<file path="src/rtl/sine_gen_pkg.sv">
// Shared constants, quadrant type and quarter-wave table generator for sine_gen.
package sine_gen_pkg;

  localparam int CARRIER_TOP_DEF = 5000;
  localparam int MID             = 2500;
  localparam int SAMPLE_W        = 13;
  localparam int LUT_AW          = 8;
  localparam int LUT_DW          = 12;
  localparam int LUT_DEPTH       = 32'sd1 << LUT_AW;

  typedef enum logic [1:0] {
    QUAD_0 = 2'd0,
    QUAD_1 = 2'd1,
    QUAD_2 = 2'd2,
    QUAD_3 = 2'd3
  } quad_t;

  // pi scaled by 2^30 (hex digits of pi: 3.243F6A88...)
  localparam longint PI_Q30 = 64'sd3373259426;

  // Elaboration-time entry i = round(2500*sin(pi/2*(i+0.5)/256)) via a Q30 Taylor series.
  function automatic logic [LUT_DW-1:0] qlut_entry(input int idx);
    longint x;
    longint x2;
    longint term;
    longint acc;
    x    = (PI_Q30 * longint'(32'sd2 * idx + 32'sd1)) / 64'sd1024;
    x2   = (x * x) >>> 6'd30;
    term = x;
    acc  = x;
    for (int k = 1; k <= 8; k++) begin
      term = ((term * x2) >>> 6'd30) / longint'(32'sd4 * k * k + 32'sd2 * k);
      if ((k % 32'sd2) == 32'sd1) begin
        acc = acc - term;
      end else begin
        acc = acc + term;
      end
    end
    return LUT_DW'((acc * 64'sd2500 + 64'sd536870912) >>> 6'd30);
  endfunction

endpackage

</file>
<file path="src/rtl/sine_qlut.sv">
// Quarter-wave sine ROM (256 x 12) with a registered read port.
module sine_qlut
  import sine_gen_pkg::*;
(
  input  logic              clk,
  input  logic [LUT_AW-1:0] addr,
  output logic [LUT_DW-1:0] data
);

  logic [LUT_DW-1:0] rom_s [LUT_DEPTH];

  for (genvar g = 0; g < LUT_DEPTH; g++) begin : g_rom
    localparam logic [LUT_DW-1:0] ENTRY = qlut_entry(g);
    assign rom_s[g] = ENTRY;
  end

  // registered ROM read
  always_ff @(posedge clk) begin
    data <= rom_s[addr];
  end

endmodule

</file>
<file path="src/rtl/sine_gen.sv">
// Sine sample generator for a PWM stage: phase accumulator, quarter-wave LUT, clamp.
// Optional amplitude scaling stage is enabled by defining SINE_GEN_AMP_EN.
module sine_gen
  import sine_gen_pkg::*;
#(
  parameter int CARRIER_TOP = CARRIER_TOP_DEF,
  parameter int PHASE_W     = 24
) (
  input  logic                clk,
  input  logic                rst,
  input  logic                en,
  input  logic [PHASE_W-1:0]  phase_inc,
`ifdef SINE_GEN_AMP_EN
  input  logic [7:0]          amp,
`endif
  output logic [SAMPLE_W-1:0] Sine_out,
  output logic                sample_valid
);

  localparam int                  CNT_W   = $clog2(CARRIER_TOP + 1);
  localparam logic [CNT_W-1:0]    CNT_TOP = CNT_W'(CARRIER_TOP);
  localparam logic [SAMPLE_W-1:0] MID_S   = SAMPLE_W'(MID);

  logic [CNT_W-1:0]    cnt_r;
  logic                tick_s;
  logic [PHASE_W-1:0]  acc_r;
  logic [9:0]          phase_idx_s;
  quad_t               quad_s;
  logic [LUT_AW-1:0]   addr_s;

  logic                s1_valid_r;
  logic                s1_mid_r;
  quad_t               s1_quad_r;
  logic [LUT_AW-1:0]   s1_addr_r;

  logic                s2_valid_r;
  logic                s2_mid_r;
  quad_t               s2_quad_r;
  logic [LUT_DW-1:0]   lut_data_s;

  logic                fin_valid_s;
  logic                fin_mid_s;
  quad_t               fin_quad_s;
  logic [LUT_DW-1:0]   fin_mag_s;
  int                  sum_s;
  logic [SAMPLE_W-1:0] next_out_s;

  // carrier counter, wraps after CARRIER_TOP
  always_ff @(posedge clk) begin
    if (rst) begin
      cnt_r <= '0;
    end else if (tick_s) begin
      cnt_r <= '0;
    end else begin
      cnt_r <= cnt_r + 1'b1;
    end
  end

  assign tick_s = (cnt_r == CNT_TOP);

  // quadrant decode and mirrored LUT address
  always_comb begin
    phase_idx_s = acc_r[PHASE_W-1 -: 10];
    quad_s      = quad_t'(phase_idx_s[9:8]);
    case (quad_s)
      QUAD_0, QUAD_2: addr_s = phase_idx_s[7:0];
      QUAD_1, QUAD_3: addr_s = ~phase_idx_s[7:0];
      default:        addr_s = phase_idx_s[7:0];
    endcase
  end

`ifdef SINE_GEN_AMP_EN
  logic [7:0] s1_amp_r;
  logic [7:0] s2_amp_r;
`endif

  // stage 1: phase accumulator and tick-time capture of quadrant/address
  always_ff @(posedge clk) begin
    if (rst) begin
      acc_r      <= '0;
      s1_valid_r <= 1'b0;
      s1_mid_r   <= 1'b0;
      s1_quad_r  <= QUAD_0;
      s1_addr_r  <= '0;
`ifdef SINE_GEN_AMP_EN
      s1_amp_r   <= 8'd0;
`endif
    end else begin
      s1_valid_r <= tick_s;
      if (tick_s) begin
        s1_mid_r  <= ~en;
        s1_quad_r <= quad_s;
        s1_addr_r <= addr_s;
`ifdef SINE_GEN_AMP_EN
        s1_amp_r  <= amp;
`endif
        if (en) begin
          acc_r <= acc_r + phase_inc;
        end
      end
    end
  end

  sine_qlut u_qlut (
    .clk  (clk),
    .addr (s1_addr_r),
    .data (lut_data_s)
  );

  // stage 2: side-band travels alongside the ROM read
  always_ff @(posedge clk) begin
    if (rst) begin
      s2_valid_r <= 1'b0;
      s2_mid_r   <= 1'b0;
      s2_quad_r  <= QUAD_0;
`ifdef SINE_GEN_AMP_EN
      s2_amp_r   <= 8'd0;
`endif
    end else begin
      s2_valid_r <= s1_valid_r;
      s2_mid_r   <= s1_mid_r;
      s2_quad_r  <= s1_quad_r;
`ifdef SINE_GEN_AMP_EN
      s2_amp_r   <= s1_amp_r;
`endif
    end
  end

`ifdef SINE_GEN_AMP_EN
  logic              s3_valid_r;
  logic              s3_mid_r;
  quad_t             s3_quad_r;
  logic [LUT_DW-1:0] s3_mag_r;
  logic [19:0]       prod_s;

  assign prod_s = lut_data_s * s2_amp_r;

  // stage 3: amplitude scaling, amp/256
  always_ff @(posedge clk) begin
    if (rst) begin
      s3_valid_r <= 1'b0;
      s3_mid_r   <= 1'b0;
      s3_quad_r  <= QUAD_0;
      s3_mag_r   <= '0;
    end else begin
      s3_valid_r <= s2_valid_r;
      s3_mid_r   <= s2_mid_r;
      s3_quad_r  <= s2_quad_r;
      s3_mag_r   <= prod_s[19:8];
    end
  end

  assign fin_valid_s = s3_valid_r;
  assign fin_mid_s   = s3_mid_r;
  assign fin_quad_s  = s3_quad_r;
  assign fin_mag_s   = s3_mag_r;
`else
  assign fin_valid_s = s2_valid_r;
  assign fin_mid_s   = s2_mid_r;
  assign fin_quad_s  = s2_quad_r;
  assign fin_mag_s   = lut_data_s;
`endif

  // signed reconstruction around the midpoint, clamped to the carrier range
  always_comb begin
    if (fin_mid_s) begin
      sum_s = MID;
    end else if ((fin_quad_s == QUAD_0) || (fin_quad_s == QUAD_1)) begin
      sum_s = MID + int'(fin_mag_s);
    end else begin
      sum_s = MID - int'(fin_mag_s);
    end
    if (sum_s < 32'sd0) begin
      next_out_s = '0;
    end else if (sum_s > CARRIER_TOP) begin
      next_out_s = SAMPLE_W'(CARRIER_TOP);
    end else begin
      next_out_s = SAMPLE_W'(sum_s);
    end
  end

  // output register and one-clock valid pulse
  always_ff @(posedge clk) begin
    if (rst) begin
      Sine_out     <= MID_S;
      sample_valid <= 1'b0;
    end else begin
      sample_valid <= fin_valid_s;
      if (fin_valid_s) begin
        Sine_out <= next_out_s;
      end
    end
  end

endmodule

</file>
<file path="config.mk">
export PLATFORM = asap7
export DESIGN_NAME = sine_gen
export DESIGN_NICKNAME = d
export VERILOG_FILES = /design/src/rtl/sine_gen_pkg.sv /design/src/rtl/sine_qlut.sv /design/src/rtl/sine_gen.sv
export SDC_FILE = /design/constraint.sdc
export NUM_CORES = 1
export LEC_CHECK = 0
export BUFFER_PORTS_ARGS = -buffer_cell BUFx4_ASAP7_75t_R
export CORE_UTILIZATION = 57
export CORNER = TC
export CTS_CLUSTER_SIZE = 10
export DETAILED_ROUTE_END_ITERATION = 6
export GPL_TIMING_DRIVEN = 0
export PLACE_DENSITY_LB_ADDON = 0.2
export SLEW_MARGIN = 40
export SYNTH_ARGS = -nofsm -noshare
export SYNTH_HDL_FRONTEND = slang
export SYNTH_SLANG_ARGS = --single-unit
</file>
<file path="constraint.sdc">
# times in ps, capacitances in fF
create_clock -name clk -period 390 [get_ports clk]
set_input_delay 19.5 -clock clk [delete_from_list [all_inputs] [get_ports clk]]
set_output_delay 19.5 -clock clk [all_outputs]
set_load 2 [all_outputs]
</file>
; ---- Word-level counts from Yosys, hierarchy flattened
; Memories as Yosys holds them, arrays and structs flattened. A register that Yosys moved wholly into a read port is not among the register bits.
; Cells that the tools add are included.
[classes]
muxes = 5
shift = 0
eq_ne = 5
addsub = 4
mul = 0
n_reduce_logical = 7
div = 0
n_lt_le_gt_ge = 2
n_bitwise = 3
[ops]
columns = operator, n
row1 = 32-bit 2-to-1 mux, 2
row2 = 32-bit by 14-bit greater-than comparator with 1-bit output (second input constant), 1
row3 = 32-bit by 1-bit < comparator with 1-bit output (second input constant), 1
row4 = 13-bit 2-to-1 mux, 2
row5 = 24-bit adder, 1
row6 = 8-bit case mux with 2 select lines, 1
row7 = 12-bit by 12-bit adder with 13-bit output (first input constant), 1
row8 = 13-bit by 1-bit adder with 13-bit output (second input constant), 1
row9 = 13-bit == test (second input constant), 1
row10 = 12-bit by 12-bit subtractor with 13-bit output (first input constant), 1
row11 = 8-bit NOT with 9-bit output, 1
row12 = 8-bit NOT, 1
row13 = 2-bit OR reduction, 3
row14 = 2-bit by 1-bit == test with 1-bit output (second input constant), 2
row15 = 2-bit == test (second input constant), 2
row16 = 2-bit logical NOT, 2
row17 = 2-bit AND reduction, 1
row18 = 1-bit logical OR, 1
row19 = 1-bit NOT, 1
[totals]
ram_bits = 0
regBits = 67
latch_bits = 0
mem_bits_ro = 3072
n_memories = 1
inputBits = 27
out_inout_bits = 14
wordCells = 38
[mem_list]
columns = memory, depth, word_bits, read_ports, rd_ports_with_merged_regs, write_ports, line
row1 = (name not given), 256, 12, 1, 1, 0, sine_qlut.sv:19  ; data <= rom_s[addr];

; ---- Longest topological paths before layout
; Gate-level depths: netlist of the first run.
[logic_depth]
depth_word = 7
depth_mapped = 13
depth_no_buf = 13

; ---- Modules after synthesis
; Synthesis of the first run repeated with hierarchy kept, for this count alone.
[hier_totals]
cells_unflattened = 1055
hier_area_um2 = 120.037
[by_module_without_submodules]
columns = mod, area_per_inst_um2, n_inst, cells_per_inst
row1 = sine_gen, 67.505, 1, 547
row2 = sine_qlut, 52.532, 1, 508

; ---- Worst setup path before layout of the first run
; Ideal clock, no wire load.
[synth_timing]
path_kind = register to register
start = register acc_r[0]
end = register acc_r[22]
path_buffers = 0
synth_period_minus_slack_ps = 419.4
slack_ps = -29.4
arrival_ps = 398.5
path_stages_with_launch = 14
required_ps = 369.1
cell_sequence = DFFHQNx1 > INVx1 > AND2x2 > FAx1 > INVx1 > MAJx2 > MAJx2 > AO21x1 > AO221x1 > AO21x2 > AO21x1 > AND3x1 > OR5x1 > OAI21x1
[synth_between]
elab_chain_len = 1
[synth_rtl]
columns = item, line
row1 = "start, declared", sine_gen.sv:26  ; logic [PHASE_W-1:0] acc_r;
row2 = "start signal, assigned", sine_gen.sv:98  ; acc_r <= acc_r + phase_inc;
row3 = 24-bit adder, sine_gen.sv:98
; No other way between the ends.
; A chain may end at the register's enable or synchronous reset.

; ---- Worst setup path after layout of the first run
[layout_timing]
start = register acc_r[0]
end = register acc_r[16]
; The elaborated chain is that of the path after synthesis.

==> run_summary.xml, run 1 <==
<?xml version="1.0" encoding="UTF-8"?>
<metrics>
  <group name="outcome">
    <metric name="status" unit="">finished with violations</metric>
    <metric name="violations" unit="">negative setup slack</metric>
  </group>
  <group name="detailed_routing">
    <metric name="drt-vias-per-instance" unit="">8.67</metric>
    <metric name="finalWirelength" unit="µm">3060</metric>
    <metric name="post_route_drc" unit="">0</metric>
    <metric name="average_wire_per_standard_cell" unit="µm">2.59</metric>
    <metric name="antenna_violating_nets_post_route" unit="">0</metric>
    <metric name="vias" unit="">10200</metric>
    <metric name="initialDrtViolationCount" unit="">370</metric>
    <metric name="detail_route.first_pass.iterations" unit="">4</metric>
  </group>
  <group name="pwr">
    <metric name="cellInternalPower" unit="mW">0.362</metric>
    <metric name="vdd_ir_drop_max" unit="mV">2.23</metric>
    <metric name="power.density_cell_area" unit="mW/mm²">3800</metric>
    <metric name="power.combinational.fraction" unit="%">7.8</metric>
    <metric name="p_leak" unit="nW">144</metric>
    <metric name="p_sw_share" unit="%">24.3</metric>
    <metric name="p_switching" unit="mW">0.116</metric>
    <metric name="sequentialPowerShare" unit="%">48.9</metric>
    <metric name="power.share.clock" unit="%">43.3</metric>
  </group>
  <group name="yosys">
    <metric name="synth_commonest_cells" unit="">AO21x1_ASAP7_75t_R (110), DFFHQNx1_ASAP7_75t_R (77), INVx1_ASAP7_75t_R (77), BUFx2_ASAP7_75t_R (73), NAND2x1_ASAP7_75t_R (73)</metric>
    <metric name="postSynth.asyncResetShare" unit="%">0</metric>
    <metric name="yosys.area.top_type" unit="">DFFHQNx1_ASAP7_75t_R</metric>
    <metric name="postSynth.topFlopCell" unit="">DFFHQNx1_ASAP7_75t_R</metric>
    <metric name="synth_cell_type_count" unit="">46</metric>
    <metric name="synthesis.yosys.warnings" unit="">1</metric>
    <metric name="synth.most_common_cell" unit="">AO21x1_ASAP7_75t_R</metric>
    <metric name="synth_top_cell_area_share" unit="%">19.5</metric>
    <metric name="post_synth_main_area_contributors" unit="">DFFHQNx1_ASAP7_75t_R (19%), AO21x1_ASAP7_75t_R (8.4%), NAND2x1_ASAP7_75t_R (5.5%)</metric>
    <metric name="syn-instance-count" unit="">1010</metric>
    <metric name="synth_seq_cells" unit="">77</metric>
    <metric name="synth.yosys.seq_area_share" unit="%">19.5</metric>
    <metric name="syn_area" unit="µm²">115</metric>
    <metric name="synthesis.area_per_instance" unit="µm²">0.114</metric>
    <metric name="mappedNetlistNets" unit="">1038</metric>
  </group>
  <group name="clocking">
    <metric name="insertion_delay" unit="ps">67</metric>
    <metric name="htreeDepth" unit="">3</metric>
    <metric name="clock_sink_count" unit="">77</metric>
    <metric name="cts_buffers" unit="">9</metric>
    <metric name="cts.path.max_buffers" unit="">2</metric>
    <metric name="ctsRootBufferMaster" unit="">BUFx4_ASAP7_75t_R</metric>
    <metric name="tritoncts" unit="">built</metric>
    <metric name="clk_pin_slew_worst_paths" unit="ps">29</metric>
  </group>
  <group name="setup_path">
    <metric name="family_with_the_most_delay_on_the_worst_path" unit="">compound AO/OA/AOI/OAI gates</metric>
    <metric name="crit_path_max_incr_delay" unit="ps">63</metric>
    <metric name="crit_path_cell_trace" unit="">INVx1 &gt; AND2x2 &gt; FAx1 &gt; INVx1 &gt; MAJx2 &gt; MAJx2 &gt; AO21x1 &gt; AO221x1 &gt; AO21x2 &gt; AO221x1 &gt; XNOR2x1 &gt; AND3x1 &gt; OA21x2</metric>
    <metric name="path_max_fanout" unit="">5</metric>
    <metric name="crit_arrival" unit="ps">477</metric>
    <metric name="startpoint_type" unit="">flip-flop</metric>
    <metric name="worst-endpoint-required" unit="ps">443</metric>
    <metric name="critical_path.slowest_cell" unit="">DFFHQNx1_ASAP7_75t_R</metric>
    <metric name="setup.worst_path.class" unit="">reg -&gt; reg</metric>
    <metric name="cp-end-kind" unit="">flip-flop</metric>
    <metric name="cp_num_buf_inv" unit="">2</metric>
  </group>
  <group name="final_layout">
    <metric name="nNetsFinal" unit="">1100</metric>
    <metric name="fillers" unit="">1118</metric>
    <metric name="finalNonFillerCells" unit="">1181</metric>
    <metric name="layout_cell_share_with_drive_strength_beyond_1" unit="%">41.4</metric>
    <metric name="num_antenna_cells" unit="">0</metric>
    <metric name="area.growth.synth_to_final" unit="%">9.25</metric>
    <metric name="design_area" unit="µm²">126</metric>
    <metric name="post_route_core_utilization" unit="%">63.4</metric>
  </group>
  <group name="timing">
    <metric name="timing.clock.skew" unit="ps">5.31</metric>
    <metric name="grt_setup_unrepaired" unit="">true</metric>
    <metric name="min_period" unit="ps">424</metric>
    <metric name="worst_pin_slew" unit="ps">91.4</metric>
    <metric name="slew_viol_final" unit="">0</metric>
    <metric name="timing_hold_violations_final" unit="">0</metric>
    <metric name="timing.fmax" unit="MHz">2360</metric>
    <metric name="setup_viol_count_final" unit="">6</metric>
    <metric name="postLayoutSetupSlackWorst" unit="ps">-34.2</metric>
    <metric name="final.period_utilization" unit="%">109</metric>
    <metric name="worst_slew_margin_rel" unit="%">71.4</metric>
    <metric name="final.hold.worst_slack" unit="ps">5.77</metric>
  </group>
  <group name="global_routing">
    <metric name="grt_first_pass_wirelength" unit="µm">4670</metric>
    <metric name="global_route.overflow_total" unit="">0</metric>
    <metric name="grt_start_max_net_pins" unit="">16</metric>
    <metric name="first_global_vias" unit="">9094</metric>
    <metric name="track_usage" unit="%">13.9</metric>
  </group>
  <group name="placed_design">
    <metric name="gp_congestion" unit="">0.669</metric>
    <metric name="placement.io_buffers" unit="">38</metric>
    <metric name="placement.cell_area" unit="µm²">122</metric>
    <metric name="dp.cells" unit="">1152</metric>
    <metric name="place_ws" unit="ps">-48.8</metric>
    <metric name="detailed_place_hpwl" unit="µm">2240</metric>
  </group>
  <group name="floorplanning">
    <metric name="design.die.area" unit="µm²">263</metric>
    <metric name="rows" unit="">52</metric>
    <metric name="die-width" unit="µm">16.2</metric>
    <metric name="die-height" unit="µm">16.2</metric>
    <metric name="coreArea" unit="µm²">199</metric>
    <metric name="initial_core_util" unit="%">58.0</metric>
    <metric name="i_o_pins" unit="">41</metric>
  </group>
  <group name="hold_path">
    <metric name="holdCritPathClass" unit="">in -&gt; reg</metric>
  </group>
  <group name="flow_run">
    <metric name="maxCapViolCount" unit="">0</metric>
  </group>
</metrics>
==> worst register-to-register path, stage by stage (launching register included) <==
cell and delay (ps):
DFFHQNx1_ASAP7_75t_R 63, INVx1_ASAP7_75t_R 15, AND2x2_ASAP7_75t_R 24, FAx1_ASAP7_75t_R 28, INVx1_ASAP7_75t_R 16, MAJx2_ASAP7_75t_R 30
MAJx2_ASAP7_75t_R 32, AO21x1_ASAP7_75t_R 25, AO221x1_ASAP7_75t_R 36, AO21x2_ASAP7_75t_R 35, AO221x1_ASAP7_75t_R 39, XNOR2x1_ASAP7_75t_R 19
AND3x1_ASAP7_75t_R 28, OA21x2_ASAP7_75t_R 22
==> power by group through the flow <==
stage	clock, mW	combinational (mW)	sequential (mW)
finish	0.207	0.0373	0.234
detailed placement	0	0.0367	0.244
floorplan	0	0.0233	0.244
CTS	0.210	0.0373	0.234
global placement	0	0.0364	0.244
global route	0.217	0.0390	0.234
==> layout make-up <==
class | instances | area (µm²) | area share [%]
Sequential cell | 77 | 22.5 | 17.8
Clock buffer | 12 | 2.00 | 1.59
Multi-Input combinational cell | 778 | 83.6 | 66.4
Buffer | 77 | 5.79 | 4.60
Inverter | 78 | 3.43 | 2.72
Tap cell | 104 | 3.03 | 2.41
Clock inverter | 4 | 0.671 | 0.533
Timing Repair Buffer | 51 | 4.94 | 3.93
==> per-stage QoR <==
stage	power (mW)	setup TNS [ps]
2_1_floorplan	0.267	-65.6
3_3_place_gp	0.281	-175
3_5_place_dp	0.281	-196
4_1_cts	0.481	-151
5_1_grt	0.490	-240
6_report	0.479	-137
==> cells by family (layout without fill, tap and decap cells) <==
kind of cell / Yosys count / count (layout) / synth area share, %
compound gates: 361 / 361 / 35.4
simple gates: 340 / 340 / 26.6
buf+inv: 155 / 222 / 8.00
flops: 77 / 77 / 19.5
xor+xnor: 64 / 64 / 8.97
fa+ha+maj: 13 / 13 / 1.54
==> per-layer routing <==
layer | global-route usage, % | wire length [µm] | vias up
M1 | - | - | 3727
M2 | 29.8 | 913 | 5199
M3 | 27.3 | 1420 | 1069
M4 | 6.20 | 557 | 227
M5 | 4.41 | 161 | 10
M6 | 0.0240 | 3 | 2
M7 | 0.260 | 4 | -
==> flip-flops by register name (all words and copies together), names as in the netlist, 8 cells and up <==
signal,count
u_qlut.data,12
cnt_r,13
acc_r,24
s1_addr_r,8
Sine_out,13
==> cells in the final DEF, fill, tap and decap left out, types with 3 or more instances in the layout <==
cell type             netlist  layout
AOI211x1_ASAP7_75t_R        5       5
AOI22x1_ASAP7_75t_R         7       7
AND5x1_ASAP7_75t_R          3       3
AND2x2_ASAP7_75t_R         69      69
XNOR2x2_ASAP7_75t_R        38      38
DFFHQNx1_ASAP7_75t_R       77      77
OA211x2_ASAP7_75t_R        50      50
OR2x2_ASAP7_75t_R          29      29
OR3x1_ASAP7_75t_R          46      46
BUFx4_ASAP7_75t_R           0      47
OA22x2_ASAP7_75t_R          3       3
NAND3x1_ASAP7_75t_R         3       3
AO32x1_ASAP7_75t_R         20      20
INVx1_ASAP7_75t_R          77      77
AO21x1_ASAP7_75t_R        110     110
AND4x1_ASAP7_75t_R         12      12
OAI21x1_ASAP7_75t_R        26      26
NOR2x1_ASAP7_75t_R         30      30
AO221x2_ASAP7_75t_R         3       3
OA21x2_ASAP7_75t_R         58      58
AO22x1_ASAP7_75t_R         13      13
XOR2x2_ASAP7_75t_R         21      21
AO31x2_ASAP7_75t_R          3       3
BUFx2_ASAP7_75t_R          73      78
AOI21x1_ASAP7_75t_R        24      24
NAND2x1_ASAP7_75t_R        73      73
AND3x1_ASAP7_75t_R         65      64
OR4x1_ASAP7_75t_R           3       3
BUFx3_ASAP7_75t_R           1       9
MAJx2_ASAP7_75t_R          12      12
XNOR2x1_ASAP7_75t_R         5       5
AO21x2_ASAP7_75t_R          3       3
AO221x1_ASAP7_75t_R        24      24
OR5x1_ASAP7_75t_R           3       3
==> path summary, 6_finish.rpt <==
kind | startpoint | to | slack (ps) | cells after the start
worst min-delay path | phase_inc[22] | acc_r[22] | 6 | 4
worst max register to register | acc_r[0] | acc_r[16] | -34 | 13
worst min register to register | s1_valid_r | fin_valid_s | 46 | 1
worst max-delay path | acc_r[0] | acc_r[16] | -34 | 13
==> what timing repair did <==
| item | 4_1_cts | 5_1_grt |
|---|---|---|
| setup endpoints to repair | 6 | 7 |
| gates resized for setup | 0 | 1 |
| endpoints found under the hold margin | 4 | 0 |
| pin swaps | 11 | 6 |
| hold buffers | 5 | 0 |
| setup buffers | 5 | 3 |
(Power assumes the default switching activity.)
==> inputs of run 2 (changes only) <==
==> constraint.sdc (replaced) <==
# times in ps, capacitances in fF
create_clock -name clk -period 390 [get_ports clk]
set_input_delay 58.5 -clock clk [delete_from_list [all_inputs] [get_ports clk]]
set_output_delay 58.5 -clock clk [all_outputs]
set_load 2 [all_outputs]
==> run 2 against run 1 <==
  * The run still ends with negative setup slack unresolved
  * Sequential power about the same
  * Clock skew down 0.14 ps
  * Clock-buffer cell count stayed put
  * Worst hold slack better by 13 ps
  * Cell count is 0.42% lower
==> run_summary.xml, run 2 (synthesis gave the netlist of run 1 again) <==
<?xml version="1.0" encoding="UTF-8"?>
<metrics>
  <group name="clocking">
    <metric name="clk_pin_slew_worst_paths" unit="ps">30</metric>
    <metric name="post_cts_hold_buffer_count" unit="">0</metric>
    <metric name="insertion_delay" unit="ps">66</metric>
    <metric name="cts_buffers" unit="">9</metric>
    <metric name="clock_sink_count" unit="">77</metric>
    <metric name="tritoncts" unit="">built</metric>
    <metric name="ctsRootBufferMaster" unit="">BUFx4_ASAP7_75t_R</metric>
    <metric name="cts.path.max_buffers" unit="">2</metric>
    <metric name="htreeDepth" unit="">3</metric>
  </group>
  <group name="placed_design">
    <metric name="gp_congestion" unit="">0.669</metric>
    <metric name="placement.io_buffers" unit="">38</metric>
    <metric name="place_ws" unit="ps">-60.0</metric>
    <metric name="dp.cells" unit="">1152</metric>
    <metric name="placement.cell_area" unit="µm²">122</metric>
    <metric name="detailed_place_hpwl" unit="µm">2240</metric>
  </group>
  <group name="final_layout">
    <metric name="layout_cell_share_with_drive_strength_beyond_1" unit="%">41.1</metric>
    <metric name="post_route_core_utilization" unit="%">63.2</metric>
    <metric name="mostFrequentLayoutCells" unit="">AO21x1_ASAP7_75t_R (110), DFFHQNx1_ASAP7_75t_R (77), INVx1_ASAP7_75t_R (77)</metric>
    <metric name="nNetsFinal" unit="">1095</metric>
    <metric name="largest_reg_flops" unit="">24</metric>
    <metric name="num_antenna_cells" unit="">0</metric>
    <metric name="finalNonFillerCells" unit="">1176</metric>
    <metric name="largest-register" unit="">acc_r</metric>
    <metric name="biggestRegsByFlops" unit="">acc_r x24, Sine_out x13, cnt_r x13</metric>
    <metric name="layout.cells.most_common" unit="">AO21x1_ASAP7_75t_R</metric>
    <metric name="fillers" unit="">1121</metric>
    <metric name="design_area" unit="µm²">126</metric>
    <metric name="area.growth.synth_to_final" unit="%">8.93</metric>
  </group>
  <group name="floorplanning">
    <metric name="rows" unit="">52</metric>
    <metric name="design.die.area" unit="µm²">263</metric>
    <metric name="initial_core_util" unit="%">58.0</metric>
    <metric name="die-height" unit="µm">16.2</metric>
    <metric name="die-width" unit="µm">16.2</metric>
    <metric name="coreArea" unit="µm²">199</metric>
    <metric name="i_o_pins" unit="">41</metric>
  </group>
  <group name="setup_path">
    <metric name="path_max_fanout" unit="">5</metric>
    <metric name="cp_num_buf_inv" unit="">2</metric>
    <metric name="startpoint_type" unit="">flip-flop</metric>
    <metric name="family_with_the_most_delay_on_the_worst_path" unit="">compound AO/OA/AOI/OAI gates</metric>
    <metric name="crit_path_cell_trace" unit="">INVx1 &gt; AND2x2 &gt; FAx1 &gt; INVx1 &gt; MAJx2 &gt; MAJx2 &gt; AO21x1 &gt; AO221x1 &gt; AO21x2 &gt; AO221x1 &gt; XNOR2x1 &gt; AND3x1 &gt; OA21x2</metric>
    <metric name="worst-endpoint-required" unit="ps">443</metric>
    <metric name="cp-end-kind" unit="">flip-flop</metric>
    <metric name="crit_arrival" unit="ps">478</metric>
    <metric name="setup.worst_path.class" unit="">reg -&gt; reg</metric>
    <metric name="critical_path.slowest_cell" unit="">DFFHQNx1_ASAP7_75t_R</metric>
    <metric name="crit_path_max_incr_delay" unit="ps">63</metric>
  </group>
  <group name="pwr">
    <metric name="p_leak" unit="nW">143</metric>
    <metric name="report.power.total" unit="mW">0.478</metric>
    <metric name="vdd_ir_drop_max" unit="mV">2.23</metric>
    <metric name="power.density_cell_area" unit="mW/mm²">3810</metric>
  </group>
  <group name="detailed_routing">
    <metric name="post_route_drc" unit="">0</metric>
    <metric name="detail_route.first_pass.iterations" unit="">4</metric>
    <metric name="drt-vias-per-instance" unit="">8.66</metric>
    <metric name="antenna_violating_nets_post_route" unit="">0</metric>
    <metric name="initialDrtViolationCount" unit="">406</metric>
    <metric name="average_wire_per_standard_cell" unit="µm">2.59</metric>
    <metric name="finalWirelength" unit="µm">3050</metric>
    <metric name="vias" unit="">10200</metric>
  </group>
  <group name="timing">
    <metric name="slew_viol_final" unit="">0</metric>
    <metric name="totalNegativeSetupSlack" unit="ps">-140</metric>
    <metric name="worst_slew_margin_rel" unit="%">72.0</metric>
    <metric name="timing_hold_violations_final" unit="">0</metric>
    <metric name="min_period" unit="ps">425</metric>
    <metric name="final.hold.worst_slack" unit="ps">18.4</metric>
    <metric name="timing.fmax" unit="MHz">2350</metric>
    <metric name="worst_pin_slew" unit="ps">89.7</metric>
    <metric name="grt_setup_unrepaired" unit="">true</metric>
    <metric name="postLayoutSetupSlackWorst" unit="ps">-35.2</metric>
    <metric name="final.period_utilization" unit="%">109</metric>
    <metric name="setup_viol_count_final" unit="">6</metric>
    <metric name="timing.clock.skew" unit="ps">5.17</metric>
  </group>
  <group name="global_routing">
    <metric name="grt_start_max_net_pins" unit="">16</metric>
    <metric name="first_global_vias" unit="">9079</metric>
    <metric name="global_route.overflow_total" unit="">0</metric>
    <metric name="track_usage" unit="%">13.9</metric>
    <metric name="grt_first_pass_wirelength" unit="µm">4660</metric>
  </group>
  <group name="flow_run">
    <metric name="maxCapViolCount" unit="">0</metric>
  </group>
  <group name="outcome">
    <metric name="status" unit="">finished with violations</metric>
    <metric name="violations" unit="">negative setup slack</metric>
  </group>
  <group name="hold_path">
    <metric name="holdCritPathClass" unit="">in -&gt; reg</metric>
  </group>
</metrics>
-- run 2: cell count changes in the layout (fill, tap and decap cells not counted), sizes merged --
cell | before | now
BUF | 140 | 135
-- run 2: layer usage --
layer / track usage, % / wire length (µm) / vias up
M3: 27.3 / 1410 / 1049
M1: - / - / 3717
M4: 6.19 / 530 / 219
M2: 29.7 / 938 / 5173
M6: 0.0240 / 8 / 4
M5: 4.41 / 154 / 17
M7: 0.260 / 6 / -
-- run 2: repair_timing --
action / 4_1_cts / 5_1_grt
resized for setup: 0 / 1
setup endpoints to repair: 6 / 7
setup buffers: 5 / 3
pin swaps: 11 / 6
hold endpoints to repair: 0 / 0
-- run 2: final timing paths --
check	from	to	slack (ps)	cells past startpoint
min	rst	sample_valid	18	2
max	acc_r[0]	acc_r[16]	-35	13
max reg2reg	acc_r[0]	acc_r[16]	-35	13
min reg2reg	s1_valid_r	fin_valid_s	46	1
-- run 2: power by group --
part	internal (mW)	switching [mW]	total, mW
Clock	0.111	0.0966	0.207
Sequential	0.233	0.00124	0.234
Combinational	0.0184	0.0183	0.0368
Total	0.362	0.116	0.478
-- run 2: cell type report --
cell class              count  area [µm²]  area share [%]
clock inverters             4       0.671           0.534
clock buffers              12        2.00            1.59
flip-flops and latches     77        22.5            17.9
well taps                 104        3.03            2.42
multi-input cells         778        83.6            66.6
inverters                  78        3.43            2.73
plain buffers              77        5.79            4.61
repair buffers             46        4.58            3.65
-- run 2: worst reg2reg max path, stage delays in order, from the launching register on --
cell and delay [ps]:
DFFHQNx1_ASAP7_75t_R 63, INVx1_ASAP7_75t_R 15, AND2x2_ASAP7_75t_R 24, FAx1_ASAP7_75t_R 28, INVx1_ASAP7_75t_R 16, MAJx2_ASAP7_75t_R 30
MAJx2_ASAP7_75t_R 32, AO21x1_ASAP7_75t_R 25, AO221x1_ASAP7_75t_R 36, AO21x2_ASAP7_75t_R 36, AO221x1_ASAP7_75t_R 39, XNOR2x1_ASAP7_75t_R 19
AND3x1_ASAP7_75t_R 28, OA21x2_ASAP7_75t_R 22
==> inputs of run 3 (changes only) <==
==> constraint.sdc (replaced) <==
# times in ps, capacitances in fF
create_clock -name clk -period 390 [get_ports clk]
set_input_delay 0 -clock clk [delete_from_list [all_inputs] [get_ports clk]]
set_output_delay 0 -clock clk [all_outputs]
set_load 2 [all_outputs]
==> run 3 against run 2 <==
  * The flow still finishes with violations (negative setup slack)
  * Power grew 0.73%
  * Clock-buffer cell count is the same
  * Critical path depth grew 1
  * Sequential share of layout area down 0.25 points
  * Cell count rose by 2.0%
  * Design area up 1.4%
  * Fmax fell by 0.17%
  * Via count is 2.1% higher
  * First-iteration DRC count down 14%
  * Routed wire length rose by 1.3%
  * Critical path type unchanged
==> run_summary.xml, run 3 (synthesis gave the netlist of run 1 again) <==
<?xml version="1.0" encoding="UTF-8"?>
<metrics>
  <group name="detailed_routing">
    <metric name="detail_route.first_pass.iterations" unit="">4</metric>
    <metric name="highest-signal-layer" unit="">M7</metric>
    <metric name="average_wire_per_standard_cell" unit="µm">2.57</metric>
    <metric name="vias" unit="">10400</metric>
    <metric name="wl_m2" unit="µm">919</metric>
    <metric name="wl_m4" unit="µm">537</metric>
    <metric name="routed-wl-m3" unit="µm">1410</metric>
    <metric name="finalWirelength" unit="µm">3090</metric>
    <metric name="drt-vias-per-instance" unit="">8.66</metric>
    <metric name="antenna_violating_nets_post_route" unit="">0</metric>
    <metric name="initialDrtViolationCount" unit="">348</metric>
    <metric name="post_route_drc" unit="">0</metric>
  </group>
  <group name="global_routing">
    <metric name="first_global_vias" unit="">9164</metric>
    <metric name="track_usage" unit="%">14.0</metric>
    <metric name="grt_first_pass_wirelength" unit="µm">4700</metric>
    <metric name="global_route.overflow_total" unit="">0</metric>
    <metric name="grt_start_max_net_pins" unit="">16</metric>
  </group>
  <group name="clocking">
    <metric name="htreeDepth" unit="">3</metric>
    <metric name="clk_pin_slew_worst_paths" unit="ps">30</metric>
    <metric name="tritoncts" unit="">built</metric>
    <metric name="cts.path.max_buffers" unit="">2</metric>
    <metric name="cts_buffers" unit="">9</metric>
    <metric name="clock_sink_count" unit="">77</metric>
    <metric name="insertion_delay" unit="ps">68</metric>
    <metric name="ctsRootBufferMaster" unit="">BUFx4_ASAP7_75t_R</metric>
  </group>
  <group name="final_layout">
    <metric name="post_route_core_utilization" unit="%">64.1</metric>
    <metric name="nNetsFinal" unit="">1119</metric>
    <metric name="num_antenna_cells" unit="">0</metric>
    <metric name="mostFrequentLayoutCells" unit="">AO21x1_ASAP7_75t_R (110), BUFx2_ASAP7_75t_R (96), DFFHQNx1_ASAP7_75t_R (77), INVx1_ASAP7_75t_R (77), NAND2x1_ASAP7_75t_R (73)</metric>
    <metric name="biggestRegsByFlops" unit="">acc_r x24, Sine_out x13, cnt_r x13</metric>
    <metric name="layout_cell_share_with_drive_strength_beyond_1" unit="%">42.4</metric>
    <metric name="largest-register" unit="">acc_r</metric>
    <metric name="largest_reg_flops" unit="">24</metric>
    <metric name="design_area" unit="µm²">127</metric>
    <metric name="layout.cells.most_common" unit="">AO21x1_ASAP7_75t_R</metric>
    <metric name="area.growth.synth_to_final" unit="%">10.5</metric>
  </group>
  <group name="setup_path">
    <metric name="cp-end-kind" unit="">flip-flop</metric>
    <metric name="cp-startpoint" unit="">acc_r[0]</metric>
    <metric name="crit_path_max_incr_delay" unit="ps">63</metric>
    <metric name="startpoint_type" unit="">flip-flop</metric>
    <metric name="regToRegSetupSlack" unit="ps">-36</metric>
    <metric name="crit_arrival" unit="ps">479</metric>
    <metric name="crit-reg2reg-launch" unit="">acc_r[0]</metric>
    <metric name="critical_path.reg2reg.endpoint" unit="">acc_r[18]</metric>
    <metric name="rr_worst_depth" unit="">14</metric>
    <metric name="path_max_fanout" unit="">5</metric>
    <metric name="crit_path_cell_trace" unit="">INVx1 &gt; AND2x2 &gt; FAx1 &gt; INVx1 &gt; MAJx2 &gt; MAJx2 &gt; AO21x1 &gt; AO221x1 &gt; AO21x2 &gt; BUFx3 &gt; AO31x2 &gt; XNOR2x1 &gt; OAI21x1 &gt; AND3x1</metric>
    <metric name="worst-endpoint-required" unit="ps">443</metric>
    <metric name="critical_path.slowest_cell" unit="">DFFHQNx1_ASAP7_75t_R</metric>
    <metric name="setup.worst_path.class" unit="">reg -&gt; reg</metric>
  </group>
  <group name="pwr">
    <metric name="power.density_cell_area" unit="mW/mm²">3780</metric>
    <metric name="p_sw_share" unit="%">24.3</metric>
    <metric name="p_switching" unit="mW">0.117</metric>
    <metric name="vdd_ir_drop_max" unit="mV">2.23</metric>
    <metric name="power.combinational.fraction" unit="%">8.3</metric>
    <metric name="cellInternalPower" unit="mW">0.364</metric>
    <metric name="report.power.total" unit="mW">0.481</metric>
    <metric name="p_leak" unit="nW">145</metric>
    <metric name="sequentialPowerShare" unit="%">48.6</metric>
    <metric name="power.share.clock" unit="%">43.1</metric>
  </group>
  <group name="hold_path">
    <metric name="holdCritStartpoint" unit="">phase_inc[0]</metric>
    <metric name="min_delay_path_depth" unit="">5</metric>
    <metric name="holdCritPathClass" unit="">in -&gt; reg</metric>
    <metric name="min_to" unit="">acc_r[0]</metric>
  </group>
  <group name="timing">
    <metric name="timing_hold_violations_final" unit="">0</metric>
    <metric name="timing.fmax" unit="MHz">2350</metric>
    <metric name="grt_setup_unrepaired" unit="">true</metric>
    <metric name="worst_slew_margin_rel" unit="%">71.3</metric>
    <metric name="worst_pin_slew" unit="ps">91.7</metric>
    <metric name="min_period" unit="ps">426</metric>
    <metric name="final.period_utilization" unit="%">109</metric>
    <metric name="setup_viol_count_final" unit="">7</metric>
    <metric name="timing.clock.skew" unit="ps">6.40</metric>
    <metric name="postLayoutSetupSlackWorst" unit="ps">-35.9</metric>
    <metric name="final.hold.worst_slack" unit="ps">2.20</metric>
    <metric name="slew_viol_final" unit="">0</metric>
  </group>
  <group name="floorplanning">
    <metric name="rows" unit="">52</metric>
    <metric name="coreArea" unit="µm²">199</metric>
    <metric name="design.die.area" unit="µm²">263</metric>
    <metric name="i_o_pins" unit="">41</metric>
    <metric name="die-width" unit="µm">16.2</metric>
    <metric name="die-height" unit="µm">16.2</metric>
    <metric name="initial_core_util" unit="%">58.0</metric>
  </group>
  <group name="placed_design">
    <metric name="placement.cell_area" unit="µm²">122</metric>
    <metric name="detailed_place_hpwl" unit="µm">2240</metric>
    <metric name="gp_congestion" unit="">0.669</metric>
    <metric name="place_ws" unit="ps">-48.8</metric>
    <metric name="placement.io_buffers" unit="">38</metric>
  </group>
  <group name="outcome">
    <metric name="violations" unit="">negative setup slack</metric>
    <metric name="status" unit="">finished with violations</metric>
  </group>
  <group name="flow_run">
    <metric name="maxCapViolCount" unit="">0</metric>
  </group>
</metrics>
run 3: worst max-delay path by stage:
stage | endpoint | slack (ps) | depth (start not counted)
6_report | acc_r[18] | -36 | 14
3_3_place_gp | acc_r[22] | -46 | 13
5_1_grt | acc_r[16] | -51 | 13
2_1_floorplan | acc_r[22] | -25 | 13
4_1_cts | acc_r[16] | -36 | 13
3_5_place_dp | acc_r[22] | -49 | 13
run 3: area by class of cell:
cell class              instances  area [µm²]
multi-input cells             778        83.6
fillers                      1110        71.4
flip-flops and latches         77        22.5
repair buffers                 70        6.34
plain buffers                  77        5.79
inverters                      78        3.43
well taps                     104        3.03
clock buffers                  12        2.00
clock inverters                 4       0.671
run 3: power groups by stage:
stage                     Clock, mW  Sequential (mW)  Combinational (mW)
after floorplan                   0            0.244              0.0233
after global placement            0            0.244              0.0364
after detailed placement          0            0.244              0.0367
after CTS                     0.210            0.234              0.0399
after global routing          0.217            0.234              0.0418
final                         0.207            0.234              0.0401
run 3: routing by layer:
metal | track usage (%) | vias to the layer above
M7 | 0.260 | -
M6 | 0.0240 | 4
M4 | 6.17 | 248
M1 | - | 3766
M3 | 27.6 | 1094
M2 | 30.1 | 5245
M5 | 4.41 | 31
run 3: worst max-delay path, delay by kind of cell, from the launching register on:
kind | cells | cell delay (ps)
and+or+nand+nor | 2 | 51
xor gates and xnor gates | 1 | 22
DFF | 1 | 63
adders and majority gates | 3 | 89
buffers and inverters | 3 | 53
AOI/OAI and AO/OA | 5 | 131
run 3: timing repair:
action                     in CTS  in global routing
setup buffers                   5                  5
pin swaps                      11                  8
hold buffers                   22                  1
gates resized for setup         0                  1
hold endpoints to repair       24                  1
setup endpoints to repair       6                  7
run 3: metrics by stage:
step                      setup TNS (ps)  std cells
final                               -166       1200
after global routing                -260       1200
after CTS                           -151       1195
after detailed placement            -196       1152
after global placement              -175       1152
after floorplan                    -65.6       1010
